[config.mk]
export PLATFORM = ihp-sg13g2
export DESIGN_NAME = pmod_bus_responder
export DESIGN_NICKNAME = d
export VERILOG_FILES = /design/src/rtl/pmod_bus_responder.sv
export SDC_FILE = /design/constraint.sdc
export NUM_CORES = 2
export LEC_CHECK = 0
export ABC_CLOCK_PERIOD_IN_PS = 3090
export BUFFER_PORTS_ARGS = -buffer_cell sg13g2_buf_2
export CORE_ASPECT_RATIO = 0.9
export CORE_UTILIZATION = 29
export CTS_CLUSTER_DIAMETER = 40
export CTS_CLUSTER_SIZE = 5
export DETAILED_ROUTE_END_ITERATION = 8
export GPL_ROUTABILITY_DRIVEN = 0
export MAX_ROUTING_LAYER = Metal4
export SYNTH_ARGS = -nofsm -noshare
export SYNTH_HDL_FRONTEND = slang
export SYNTH_SLANG_ARGS = --single-unit
[constraint.sdc]
create_clock -name clk_100mhz -period 3.09 [get_ports clk_100mhz]
set_input_delay 0.4635 -clock clk_100mhz [delete_from_list [all_inputs] [get_ports clk_100mhz]]
set_output_delay 0.4635 -clock clk_100mhz [all_outputs]
set_load 0.03 [all_outputs]
[src/rtl/pmod_bus_responder.sv]
// Far-end responder for the micro1 8-bit PMOD bus. It answers four-phase
// address/data handshakes from an internal byte memory and owns the bus enables.
module pmod_bus_responder #(
  parameter int ADDR_W  = 8,
  parameter int TIMEOUT = 1000
) (
  input  logic        clk_100mhz,
  input  logic        rst_n,
  input  logic        req_in,
  input  logic        we_in,
  input  logic [7:0]  bus_in,
  output logic        ack_out,
  output logic [7:0]  bus_out,
  output logic [7:0]  bus_oe,
  output logic        err,
  output logic [15:0] txn_count
);

  localparam int TMO_W = $clog2(TIMEOUT);

  typedef enum logic [2:0] {
    ST_IDLE      = 3'd0,
    ST_ADDR_ACK  = 3'd1,
    ST_WAIT_DATA = 3'd2,
    ST_WR_ACK    = 3'd3,
    ST_RD_SETUP  = 3'd4,
    ST_RD_ACK    = 3'd5
  } state_t;

  logic              req_meta_r;
  logic              req_sync_r;
  logic              req_dly_r;
  logic              rise_s;
  logic              fall_s;
  state_t            state_r;
  state_t            state_nxt_s;
  logic [ADDR_W-1:0] addr_r;
  logic              we_r;
  logic [TMO_W-1:0]  tmo_cnt_r;
  logic              ack_r;
  logic [7:0]        bus_out_r;
  logic [7:0]        bus_oe_r;
  logic              err_r;
  logic [15:0]       txn_r;
  logic [7:0]        mem_r [0:(2**ADDR_W)-1];

  logic              latch_s;
  logic              addr_done_s;
  logic              mem_wr_s;
  logic              rd_load_s;
  logic              ack_set_s;
  logic              tmo_hit_s;
  logic              done_s;

  // Request synchronizer; resetting high means a request held through reset is not a rise.
  always_ff @(posedge clk_100mhz or negedge rst_n) begin
    if (!rst_n) begin
      req_meta_r <= 1'b1;
      req_sync_r <= 1'b1;
      req_dly_r  <= 1'b1;
    end else begin
      req_meta_r <= req_in;
      req_sync_r <= req_meta_r;
      req_dly_r  <= req_sync_r;
    end
  end

  assign rise_s = req_sync_r & ~req_dly_r;
  assign fall_s = ~req_sync_r & req_dly_r;

  // Next-state decode and one-cycle action strobes for the datapath registers.
  always_comb begin
    state_nxt_s = state_r;
    latch_s     = 1'b0;
    addr_done_s = 1'b0;
    mem_wr_s    = 1'b0;
    rd_load_s   = 1'b0;
    ack_set_s   = 1'b0;
    tmo_hit_s   = 1'b0;
    done_s      = 1'b0;
    case (state_r)
      ST_IDLE: begin
        if (rise_s) begin
          latch_s     = 1'b1;
          ack_set_s   = 1'b1;
          state_nxt_s = ST_ADDR_ACK;
        end else begin
          state_nxt_s = ST_IDLE;
        end
      end
      ST_ADDR_ACK: begin
        if (fall_s) begin
          addr_done_s = 1'b1;
          state_nxt_s = ST_WAIT_DATA;
        end else begin
          state_nxt_s = ST_ADDR_ACK;
        end
      end
      ST_WAIT_DATA: begin
        if (rise_s) begin
          if (we_r) begin
            mem_wr_s    = 1'b1;
            ack_set_s   = 1'b1;
            state_nxt_s = ST_WR_ACK;
          end else begin
            rd_load_s   = 1'b1;
            state_nxt_s = ST_RD_SETUP;
          end
        end else if (tmo_cnt_r == TMO_W'(TIMEOUT - 1)) begin
          tmo_hit_s   = 1'b1;
          state_nxt_s = ST_IDLE;
        end else begin
          state_nxt_s = ST_WAIT_DATA;
        end
      end
      // Read data is already on the bus; ack one cycle later gives it setup time.
      ST_RD_SETUP: begin
        ack_set_s   = 1'b1;
        state_nxt_s = ST_RD_ACK;
      end
      ST_WR_ACK, ST_RD_ACK: begin
        if (fall_s) begin
          done_s      = 1'b1;
          state_nxt_s = ST_IDLE;
        end else begin
          state_nxt_s = state_r;
        end
      end
      default: begin
        state_nxt_s = ST_IDLE;
      end
    endcase
  end

  // State, latched transaction context and all registered outputs.
  always_ff @(posedge clk_100mhz or negedge rst_n) begin
    if (!rst_n) begin
      state_r   <= ST_IDLE;
      addr_r    <= {ADDR_W{1'b0}};
      we_r      <= 1'b0;
      tmo_cnt_r <= {TMO_W{1'b0}};
      ack_r     <= 1'b0;
      bus_out_r <= 8'h00;
      bus_oe_r  <= 8'h00;
      err_r     <= 1'b0;
      txn_r     <= 16'h0000;
    end else begin
      state_r <= state_nxt_s;
      if (latch_s) begin
        addr_r <= bus_in[ADDR_W-1:0];
        we_r   <= we_in;
      end
      if (ack_set_s) begin
        ack_r <= 1'b1;
      end else if (addr_done_s || done_s) begin
        ack_r <= 1'b0;
      end
      if (addr_done_s) begin
        tmo_cnt_r <= {TMO_W{1'b0}};
      end else if (state_r == ST_WAIT_DATA) begin
        tmo_cnt_r <= tmo_cnt_r + TMO_W'(1);
      end
      if (rd_load_s) begin
        bus_out_r <= mem_r[addr_r];
        bus_oe_r  <= 8'hFF;
      end else if (done_s) begin
        bus_oe_r  <= 8'h00;
      end
      if (tmo_hit_s) begin
        err_r <= 1'b1;
      end
      if (done_s) begin
        txn_r <= txn_r + 16'd1;
      end
    end
  end

  // Byte memory; deliberately not reset so contents survive rst_n.
  always_ff @(posedge clk_100mhz) begin
    if (mem_wr_s) begin
      mem_r[addr_r] <= bus_in;
    end
  end

  assign ack_out   = ack_r;
  assign bus_out   = bus_out_r;
  assign bus_oe    = bus_oe_r;
  assign err       = err_r;
  assign txn_count = txn_r;

endmodule

[ihp-sg13g2_excerpts/config.mk]
# Excerpt of ihp-sg13g2/config.mk
# A value set with ?= is a default, which the design's own settings replace.
export DONT_USE_CELLS += \
sg13g2_lgcp_1 \
sg13g2_sighold \
sg13g2_slgcp_1 \
sg13g2_dfrbp_2
export IO_PLACER_V ?= Metal2
export IO_PLACER_H ?= Metal3
export MIN_ROUTING_LAYER    ?= Metal2
export MAX_ROUTING_LAYER    ?= Metal5
[ihp-sg13g2_excerpts/tech.lef]
# Excerpt of ihp-sg13g2/lef/sg13g2_tech.lef
LAYER Metal2
  TYPE ROUTING ;
  DIRECTION VERTICAL ;
  PITCH 0.48 ;
  WIDTH 0.20 ;
END Metal2
LAYER Metal3
  TYPE ROUTING ;
  DIRECTION HORIZONTAL ;
  PITCH 0.42 ;
  WIDTH 0.20 ;
END Metal3
LAYER Metal4
  TYPE ROUTING ;
  DIRECTION VERTICAL ;
  PITCH 0.48 ;
  WIDTH 0.20 ;
END Metal4
LAYER Metal5
  TYPE ROUTING ;
  DIRECTION HORIZONTAL ;
  PITCH 0.42 ;
  WIDTH 0.20 ;
END Metal5
# Excerpt of ihp-sg13g2/lef/sg13g2_stdcell.lef
SITE CoreSite
  CLASS CORE ;
  SIZE 0.48 BY 3.78 ;
END CoreSite
[ihp-sg13g2_excerpts/setRC.tcl]
# Excerpt of ihp-sg13g2/setRC.tcl
# kohm/um and pF/um, for estimates until the routed wires are extracted.
set_layer_rc -layer Metal2 -resistance 2.53519E-03 -capacitance 1.69121E-04
set_layer_rc -layer Metal3 -resistance 1.54329E-03 -capacitance 1.82832E-04
set_layer_rc -layer Metal4 -resistance 6.31424E-04 -capacitance 1.66454E-04
set_layer_rc -layer Metal5 -resistance 6.84051E-04 -capacitance 8.57431E-05
set_wire_rc -signal -resistance 2.07259E-03 -capacitance 1.73072E-04
set_wire_rc -clock -resistance 2.48603E-03 -capacitance 1.44812E-04
[ihp-sg13g2_excerpts/cells.lib]
/* An excerpt, not the whole library; the values are those that the flow read. Cells: for some kinds
   of gate, the type with the most instances after synthesis. It also covers part of the worst setup
   path after synthesis. Some of that path's arcs have their delay table, in full. Where several
   tables fit an arc's edges, the slowest sets its delay; tables that set no delay on this path are
   left out. Other cells, attributes and tables are omitted. */
/* ihp-sg13g2/lib/sg13g2_stdcell_typ_1p20V_25C.lib */
library (sg13g2_stdcell_typ_1p20V_25C) {
  delay_model : table_lookup;
  capacitive_load_unit (1,pf);
  leakage_power_unit : "1pW";
  time_unit : "1ns";
  voltage_unit : "1V";
  nom_temperature : 25;
  nom_voltage : 1.2;
  operating_conditions (sg13g2_stdcell_typ_1p20V_25C) {
    process : 1;
    temperature : 25;
    voltage : 1.2;
  }
  lu_table_template (TIMING_DELAY_7x7ds1) {
    variable_1 : input_net_transition;
    variable_2 : total_output_net_capacitance;
  }
  cell (sg13g2_a22oi_1) {
    area : 10.8486;
    cell_leakage_power : 138.865;
    pin (Y) {
      direction : "output";
      function : "!((A1*A2)+(B1*B2))";
    }
    pin (A1) {
      direction : "input";
      capacitance : 0.00310361;
    }
    pin (A2) {
      direction : "input";
      capacitance : 0.00309569;
    }
    pin (B1) {
      direction : "input";
      capacitance : 0.00303787;
    }
    pin (B2) {
      direction : "input";
      capacitance : 0.00301539;
    }
  }
  cell (sg13g2_and4_1) {
    area : 14.5152;
    pin (X) {
      direction : "output";
      function : "(A*B*C*D)";
      timing () {
        related_pin : "D";
        timing_sense : positive_unate;
        timing_type : combinational;
        cell_rise (TIMING_DELAY_7x7ds1) {
          index_1 ("0.0186, 0.0966, 0.174, 0.3294, 0.6408, 1.263, 2.5074");
          index_2 ("0.001, 0.0234, 0.039, 0.0648, 0.108, 0.18, 0.3");
          values ( \
            "0.139669, 0.222515, 0.268042, 0.340424, 0.460277, 0.659686, 0.992166", \
            "0.167619, 0.250848, 0.296248, 0.368772, 0.488779, 0.688332, 1.02136", \
            "0.188147, 0.272422, 0.317811, 0.390374, 0.51056, 0.710065, 1.04319", \
            "0.219707, 0.306693, 0.352879, 0.425586, 0.545731, 0.74549, 1.07782", \
            "0.266848, 0.358678, 0.406037, 0.478739, 0.599117, 0.799065, 1.13135", \
            "0.328531, 0.433812, 0.482444, 0.556144, 0.67682, 0.876498, 1.209", \
            "0.406744, 0.535035, 0.590055, 0.667628, 0.790693, 0.991839, 1.32368" \
          );
        }
      }
    }
    pin (A) {
      direction : "input";
      capacitance : 0.00236977;
    }
    pin (B) {
      direction : "input";
      capacitance : 0.00249579;
    }
    pin (C) {
      direction : "input";
      capacitance : 0.00249119;
    }
    pin (D) {
      direction : "input";
      capacitance : 0.00249915;
    }
  }
  cell (sg13g2_buf_1) {
    area : 7.2576;
    cell_leakage_power : 110.317;
    pin (X) {
      direction : "output";
      function : "A";
    }
    pin (A) {
      direction : "input";
      capacitance : 0.00226339;
    }
  }
  cell (sg13g2_buf_4) {
    area : 14.5152;
    pin (X) {
      direction : "output";
      function : "A";
      timing () {
        related_pin : "A";
        timing_sense : positive_unate;
        timing_type : combinational;
        cell_rise (TIMING_DELAY_7x7ds1) {
          index_1 ("0.0186, 0.0966, 0.174, 0.3294, 0.6408, 1.263, 2.5074");
          index_2 ("0.001, 0.0936, 0.156, 0.2592, 0.432, 0.72, 1.2");
          values ( \
            "0.0708627, 0.146472, 0.190494, 0.262318, 0.382614, 0.582578, 0.915767", \
            "0.112562, 0.189354, 0.233147, 0.305124, 0.425221, 0.625319, 0.958699", \
            "0.142069, 0.221334, 0.264958, 0.336668, 0.456993, 0.657009, 0.989728", \
            "0.186016, 0.270647, 0.313167, 0.384914, 0.504516, 0.704125, 1.03711", \
            "0.250398, 0.343617, 0.387176, 0.458528, 0.576566, 0.774763, 1.10751", \
            "0.343592, 0.452729, 0.497676, 0.567669, 0.685707, 0.882699, 1.21466", \
            "0.476174, 0.609273, 0.659483, 0.731131, 0.84833, 1.04444, 1.3752" \
          );
        }
      }
    }
    pin (A) {
      direction : "input";
      capacitance : 0.00370215;
    }
  }
  cell (sg13g2_dfrbpq_1) {
    area : 48.9888;
    cell_leakage_power : 510.516;
    pin (Q) {
      direction : "output";
      function : "IQ";
    }
    pin (CLK) {
      direction : "input";
      capacitance : 0.00276968;
    }
    pin (D) {
      direction : "input";
      capacitance : 0.00141962;
    }
    pin (RESET_B) {
      direction : "input";
      capacitance : 0.00508666;
    }
    ff (IQ,IQN) {
      clear : "RESET_B'";
      clocked_on : "CLK";
      next_state : "D";
    }
  }
  cell (sg13g2_mux2_1) {
    area : 18.144;
    cell_leakage_power : 246.339;
    pin (X) {
      direction : "output";
      function : "(!S*A0)+(S*A1)";
    }
    pin (A0) {
      direction : "input";
      capacitance : 0.00278055;
    }
    pin (A1) {
      direction : "input";
      capacitance : 0.00288461;
    }
    pin (S) {
      direction : "input";
      capacitance : 0.00505031;
    }
  }
  cell (sg13g2_mux4_1) {
    area : 38.1024;
    pin (X) {
      direction : "output";
      function : "(A0*(!S0*!S1))+(A1*(S0*!S1))+(A2*(!S0*S1))+(A3*(S0*S1))";
      timing () {
        related_pin : "S0";
        timing_sense : negative_unate;
        timing_type : combinational;
        when : "(A2 * !A3 * S1)";
        cell_fall (TIMING_DELAY_7x7ds1) {
          index_1 ("0.0186, 0.0966, 0.174, 0.3294, 0.6408, 1.263, 2.5074");
          index_2 ("0.001, 0.0234, 0.039, 0.0648, 0.108, 0.18, 0.3");
          values ( \
            "0.194835, 0.275779, 0.316005, 0.376246, 0.473544, 0.633285, 0.898353", \
            "0.234428, 0.315231, 0.355565, 0.416041, 0.513167, 0.672991, 0.938279", \
            "0.259685, 0.3404, 0.380296, 0.440952, 0.538142, 0.697789, 0.963171", \
            "0.296848, 0.377372, 0.417106, 0.477745, 0.574825, 0.734406, 0.999884", \
            "0.352369, 0.433161, 0.472763, 0.533236, 0.630368, 0.789764, 1.05485", \
            "0.432988, 0.514317, 0.554269, 0.61458, 0.711835, 0.871289, 1.13639", \
            "0.545097, 0.628162, 0.66899, 0.729649, 0.827378, 0.987331, 1.25271" \
          );
        }
      }
    }
    pin (A0) {
      direction : "input";
      capacitance : 0.0027824;
    }
    pin (A1) {
      direction : "input";
      capacitance : 0.00275974;
    }
    pin (A2) {
      direction : "input";
      capacitance : 0.00278105;
    }
    pin (A3) {
      direction : "input";
      capacitance : 0.00284281;
    }
    pin (S0) {
      direction : "input";
      capacitance : 0.00824878;
    }
    pin (S1) {
      direction : "input";
      capacitance : 0.00501805;
    }
  }
  cell (sg13g2_nand2_1) {
    area : 7.2576;
    cell_leakage_power : 81.2456;
    pin (Y) {
      direction : "output";
      function : "!(A*B)";
    }
    pin (A) {
      direction : "input";
      capacitance : 0.00288593;
    }
    pin (B) {
      direction : "input";
      capacitance : 0.00297812;
    }
  }
}
# The excerpt's cells in the synthesized netlist
[synth_cells_by_type] cell_type="dfrbpq_1" count=2100 total_area_um2=102876.5
[synth_cells_by_type] cell_type="mux2_1" count=2084 total_area_um2=37812.1
[synth_cells_by_type] cell_type="mux4_1" count=494 total_area_um2=18822.6
[synth_cells_by_type] cell_type="nand2_1" count=338 total_area_um2=2453.1
[synth_cells_by_type] cell_type="buf_1" count=317 total_area_um2=2300.7
[synth_cells_by_type] cell_type="buf_4" count=273 total_area_um2=3962.6
[synth_cells_by_type] cell_type="a22oi_1" count=126 total_area_um2=1366.9
[synth_cells_by_type] cell_type="and4_1" count=20 total_area_um2=290.3
[synth_cells_by_type] cell_type="types not in the excerpt (25)" count=936 total_area_um2=9177.2
[synth_cells_by_type] cell_type="all cells" count=6688 total_area_um2=179062.0

# Worst setup path after synthesis, arc by arc
# Ideal clock, no wire load.
[synth_launch] path_type="register -> register" launch_clk_at_ns=0.0000
[synth_path_arcs] cell_type="dfrbpq_1" pins="CLK -> Q" edges="rise -> rise" input_slew_ns=0.0000 fanout=1 load_cap_pF=0.0027 cell_delay_ns=0.1522
[synth_path_arcs] cell_type="buf_2" pins="A -> X" edges="rise -> rise" input_slew_ns=0.0235 fanout=3 load_cap_pF=0.0116 cell_delay_ns=0.0746
[synth_path_arcs] cell_type="buf_4" pins="A -> X" edges="rise -> rise" input_slew_ns=0.0357 fanout=10 load_cap_pF=0.0788 cell_delay_ns=0.1437
[synth_path_arcs] cell_type="buf_4" pins="A -> X" edges="rise -> rise" input_slew_ns=0.0931 fanout=10 load_cap_pF=0.0728 cell_delay_ns=0.1702
[synth_path_arcs] cell_type="buf_4" pins="A -> X" edges="rise -> rise" input_slew_ns=0.0884 fanout=10 load_cap_pF=0.0791 cell_delay_ns=0.1728
[synth_path_arcs] cell_type="buf_4" pins="A -> X" edges="rise -> rise" input_slew_ns=0.0941 fanout=10 load_cap_pF=0.0850 cell_delay_ns=0.1809
[synth_path_arcs] cell_type="mux4_1" pins="S0 -> X" edges="rise -> fall" input_slew_ns=0.0996 fanout=1 load_cap_pF=0.0030 cell_delay_ns=0.2425
[synth_path_arcs] cell_type="a221oi_1" pins="A2 -> Y" edges="fall -> rise" input_slew_ns=0.0386 fanout=1 load_cap_pF=0.0026 cell_delay_ns=0.1402
[synth_path_arcs] cell_type="and4_1" pins="D -> X" edges="rise -> rise" input_slew_ns=0.1026 fanout=1 load_cap_pF=0.0032 cell_delay_ns=0.1773
[synth_path_arcs] cell_type="a22oi_1" pins="B1 -> Y" edges="rise -> fall" input_slew_ns=0.0403 fanout=1 load_cap_pF=0.0014 cell_delay_ns=0.0483
[synth_capture] arrival_ns=1.5028 required_ns=2.9654 setup_slack_ns=1.4626

==> impl_metrics.py <==
metrics = {
    "clocking": {
        "postCtsSetupBuffers": 0,
        "clock_path_buffers": 4,
        "htreeDepth": 7,
        "cts_root_buf": "buf_16",
        "clock-sinks": 2100,
        "cts-buffers-inserted": 599,
        "insertion_delay_ns": 0.48,
        "clk_pin_slew_ns": 0.02,
        "cts_tree": "done",
    },
    "logic_synthesis": {
        "syn-cell-area_sq_um": 179000,
        "ys_top_cells_by_area": "dfrbpq_1 57%, mux2_1 21%, mux4_1 11%, buf_4 2.2%, nand2_1 1.4%",
        "ys_seq_elements": 2100,
        "synth-compound-area-share_pct": 1.67,
        "yosys.area.top_type": "dfrbpq_1",
        "synthMuxAreaShare_pct": 31.6,
        "synth_top_area_share_pct": 57.5,
        "synth_warnings": 1,
        "synth_simple_gate_area_share_pct": 4.02,
        "synthDistinctLibCells": 33,
        "synth-seq-area-share_pct": 57.5,
        "syn_inst": 6688,
        "postSynthAreaPerCell_sq_um": 26.8,
        "synth_comb_area_leader": "multiplexers",
        "synth-xor-area-share_pct": 0.219,
    },
    "worst_setup_path": {
        "timing.rr.end": "bus_out[6]",
        "rr_worst_depth": 10,
        "crit_type": "register to register",
        "cp-start-kind": "register",
        "critPathRequiredTime_ns": 3.44,
        "end_kind": "register",
        "path_max_fanout": 8,
        "cp.arrival_ns": 3.29,
        "r2r_slack_ns": 0.15,
        "rr_startpoint": "addr_r[5]",
    },
    "min_path": {
        "hold_start": "we_in",
        "hold_class": "input port to register",
        "min_to": "we_r",
        "whs_path_depth": 2,
    },
    "routing": {
        "vias_per_cell": 6.41,
        "wirelength_um": 442000,
        "wl_metal4_um": 14500,
        "routed.top_layer": "Metal4",
        "metal3_length_um": 213000,
        "drtPass1Iterations": 5,
        "num_vias": 62812,
        "first_iter_violations": 3950,
        "ant_nets": 0,
        "avgRoutedWirePerCell_um": 45.1,
        "routedLengthmetal2_um": 214000,
        "drcViolationCount": 0,
    },
    "global_routing": {
        "grt_max_degree": 17,
        "grt_pass1_vias": 68236,
        "grt_pass1_wl_um": 623000,
        "antenna_found_initial": 9,
        "grt-ovfl-total": 0,
        "grt_use_total_pct": 11.2,
    },
    "sta": {
        "whs_ns": 0.187,
        "relSlewSlack_pct": 59.6,
        "finalSetupTns_ns": 0,
        "drv_fanout": 8,
        "grt_setup_unrepaired": "false",
        "timing.final.crit_share_pct": 95.2,
        "finalHoldViolations": 0,
        "setup_violations": 0,
        "fin_ws_ns": 0.149,
        "slew_violations": 0,
        "skew_ns": 0.0248,
        "tightest_slew_ns": 1.01,
        "max_freq_mhz": 340,
        "period_needed_ns": 2.94,
    },
    "layout": {
        "nets": 9624,
        "stdcell_count": 9797,
        "final_cell_mix": "2100 x dfrbpq_1, 2084 x mux2_1, 2048 x tiehi",
        "layout_commonest_cell": "dfrbpq_1",
        "nFillCells": 35986,
        "design_area_sq_um": 225000,
        "syn2layout_area_growth_pct": 25.5,
        "drive_above_1_share_pct": 9.78,
        "seqCellArea_sq_um": 103000,
        "multi_input_area_sq_um": 67200,
        "fin_util_pct": 36.6,
    },
    "die": {
        "core_area_sq_um": 613000,
        "nWellTaps": 0,
        "io_pins": 46,
        "die_w_um": 863,
        "rows": 196,
        "die_area_sq_um": 674000,
        "start_util_pct": 29.2,
        "fp.dieH_um": 780,
    },
    "placement": {
        "hpwl_um": 339000,
        "dp_cells": 9010,
        "dpl_cell_area_sq_um": 194000,
        "pre_cts_ws_ns": 0.141,
        "port_buffers": 45,
    },
    "power_and_ir_drop": {
        "p_total_mw": 100,
        "p_leak_nw": 26300,
        "peakVddDrop_mv": 22.6,
        "powerDensity_nw_per_um2": 446,
    },
    "outcome": {
        "outcome": "finished with violations",
        "violations": "max-fanout violations",
    },
    "run": {
        "drv_cap": 0,
    },
}
==> kinds of logic (layout without fill, tap and decap cells) <==
family | count (synthesis) | in the layout
buf+inv | 864 | 1922
xor+xnor | 27 | 27
flops | 2100 | 2100
other cells | 1 | 2052
simple gates | 837 | 837
mux | 2578 | 2578
compound gates | 281 | 281
==> where the power goes <==
| group | internal (mW) | total [mW] | switching, mW |
|---|---|---|---|
| Clock | 30.9 | 42.5 | 11.6 |
| Sequential | 37.5 | 38.2 | 0.697 |
| Combinational | 8.61 | 19.5 | 10.9 |
==> synth_stat cells <==
cell / n
inv_1: 23
tiehi: 1
buf_2: 230
a221oi_1: 31
o21ai_1: 57
nand2_1: 338
nand2b_1: 65
a21oi_1: 55
nand3_1: 146
buf_8: 21
or2_1: 6
buf_1: 317
nor3_2: 3
or4_1: 1
and2_1: 28
and3_1: 11
xnor2_1: 16
a22oi_1: 126
nand3b_1: 4
nor4_1: 29
nor4_2: 1
mux4_1: 494
nor2_1: 73
or3_1: 1
nor3_1: 44
buf_4: 273
mux2_1: 2084
and4_1: 20
nor2b_1: 18
a21o_1: 12
dfrbpq_1: 2100
xor2_1: 11
nand4_1: 49
==> state kept, by name, summed over array words and instances, names as in the netlist <==
register    count
ack_out         1
addr_r          8
bus_oe          1
bus_out         8
err             1
mem_r        2048
req_dly_r       1
req_meta_r      1
req_sync_r      1
state_r         3
tmo_cnt_r      10
txn_count      16
we_r            1
==> routing by layer <==
metal   global-route usage (%)  up-vias
Metal4                   0.217        0
Metal2                    18.2    30602
Metal5                       -        -
Metal3                    14.4     1607
Metal1                       -    30603
==> layout make-up <==
| class | instances | area share (%) |
|---|---|---|
| Tie cell | 2048 | 6.61 |
| Timing Repair Buffer | 1117 | 4.05 |
| Antenna cell | 4 | 0.00969 |
| Clock buffer | 667 | 13.3 |
| Clock inverter | 115 | 0.307 |
| Inverter | 23 | 0.0557 |
| Sequential cell | 2100 | 45.8 |
| Multi-Input combinational cell | 3723 | 29.9 |
==> critical path: stages (launching register included) <==
cell and delay (ns):
dfrbpq_1 0.22, buf_1 0.15, nand2b_1 0.39, nor3_1 0.91, buf_1 0.35, nand3_1 0.20, nand4_1 0.20, buf_1 0.12
a221oi_1 0.04, and4_1 0.15, a22oi_1 0.08
==> how the worst max path moves through the flow <==
| stage | from | endpoint | slack [ns] | depth (start not counted) |
|---|---|---|---|---|
| after floorplan | addr_r[0] | bus_out[6] | 1.46 | 9 |
| after global placement | addr_r[5] | bus_out[7] | 0.16 | 10 |
| after detailed placement | addr_r[5] | bus_out[7] | 0.14 | 10 |
| after CTS | addr_r[5] | bus_out[7] | 0.10 | 10 |
| after global routing | addr_r[5] | bus_out[7] | 0.13 | 10 |
| final | addr_r[5] | bus_out[6] | 0.15 | 10 |
==> timing repair <==
| item | in CTS | in global routing |
|---|---|---|
| hold endpoints to repair | 1 | 0 |
| hold buffers | 1 | 0 |
| setup endpoints to repair | 0 | 1 |
| gates resized for setup | 0 | 1 |
Note: power is estimated with default switching activity, not from simulation.
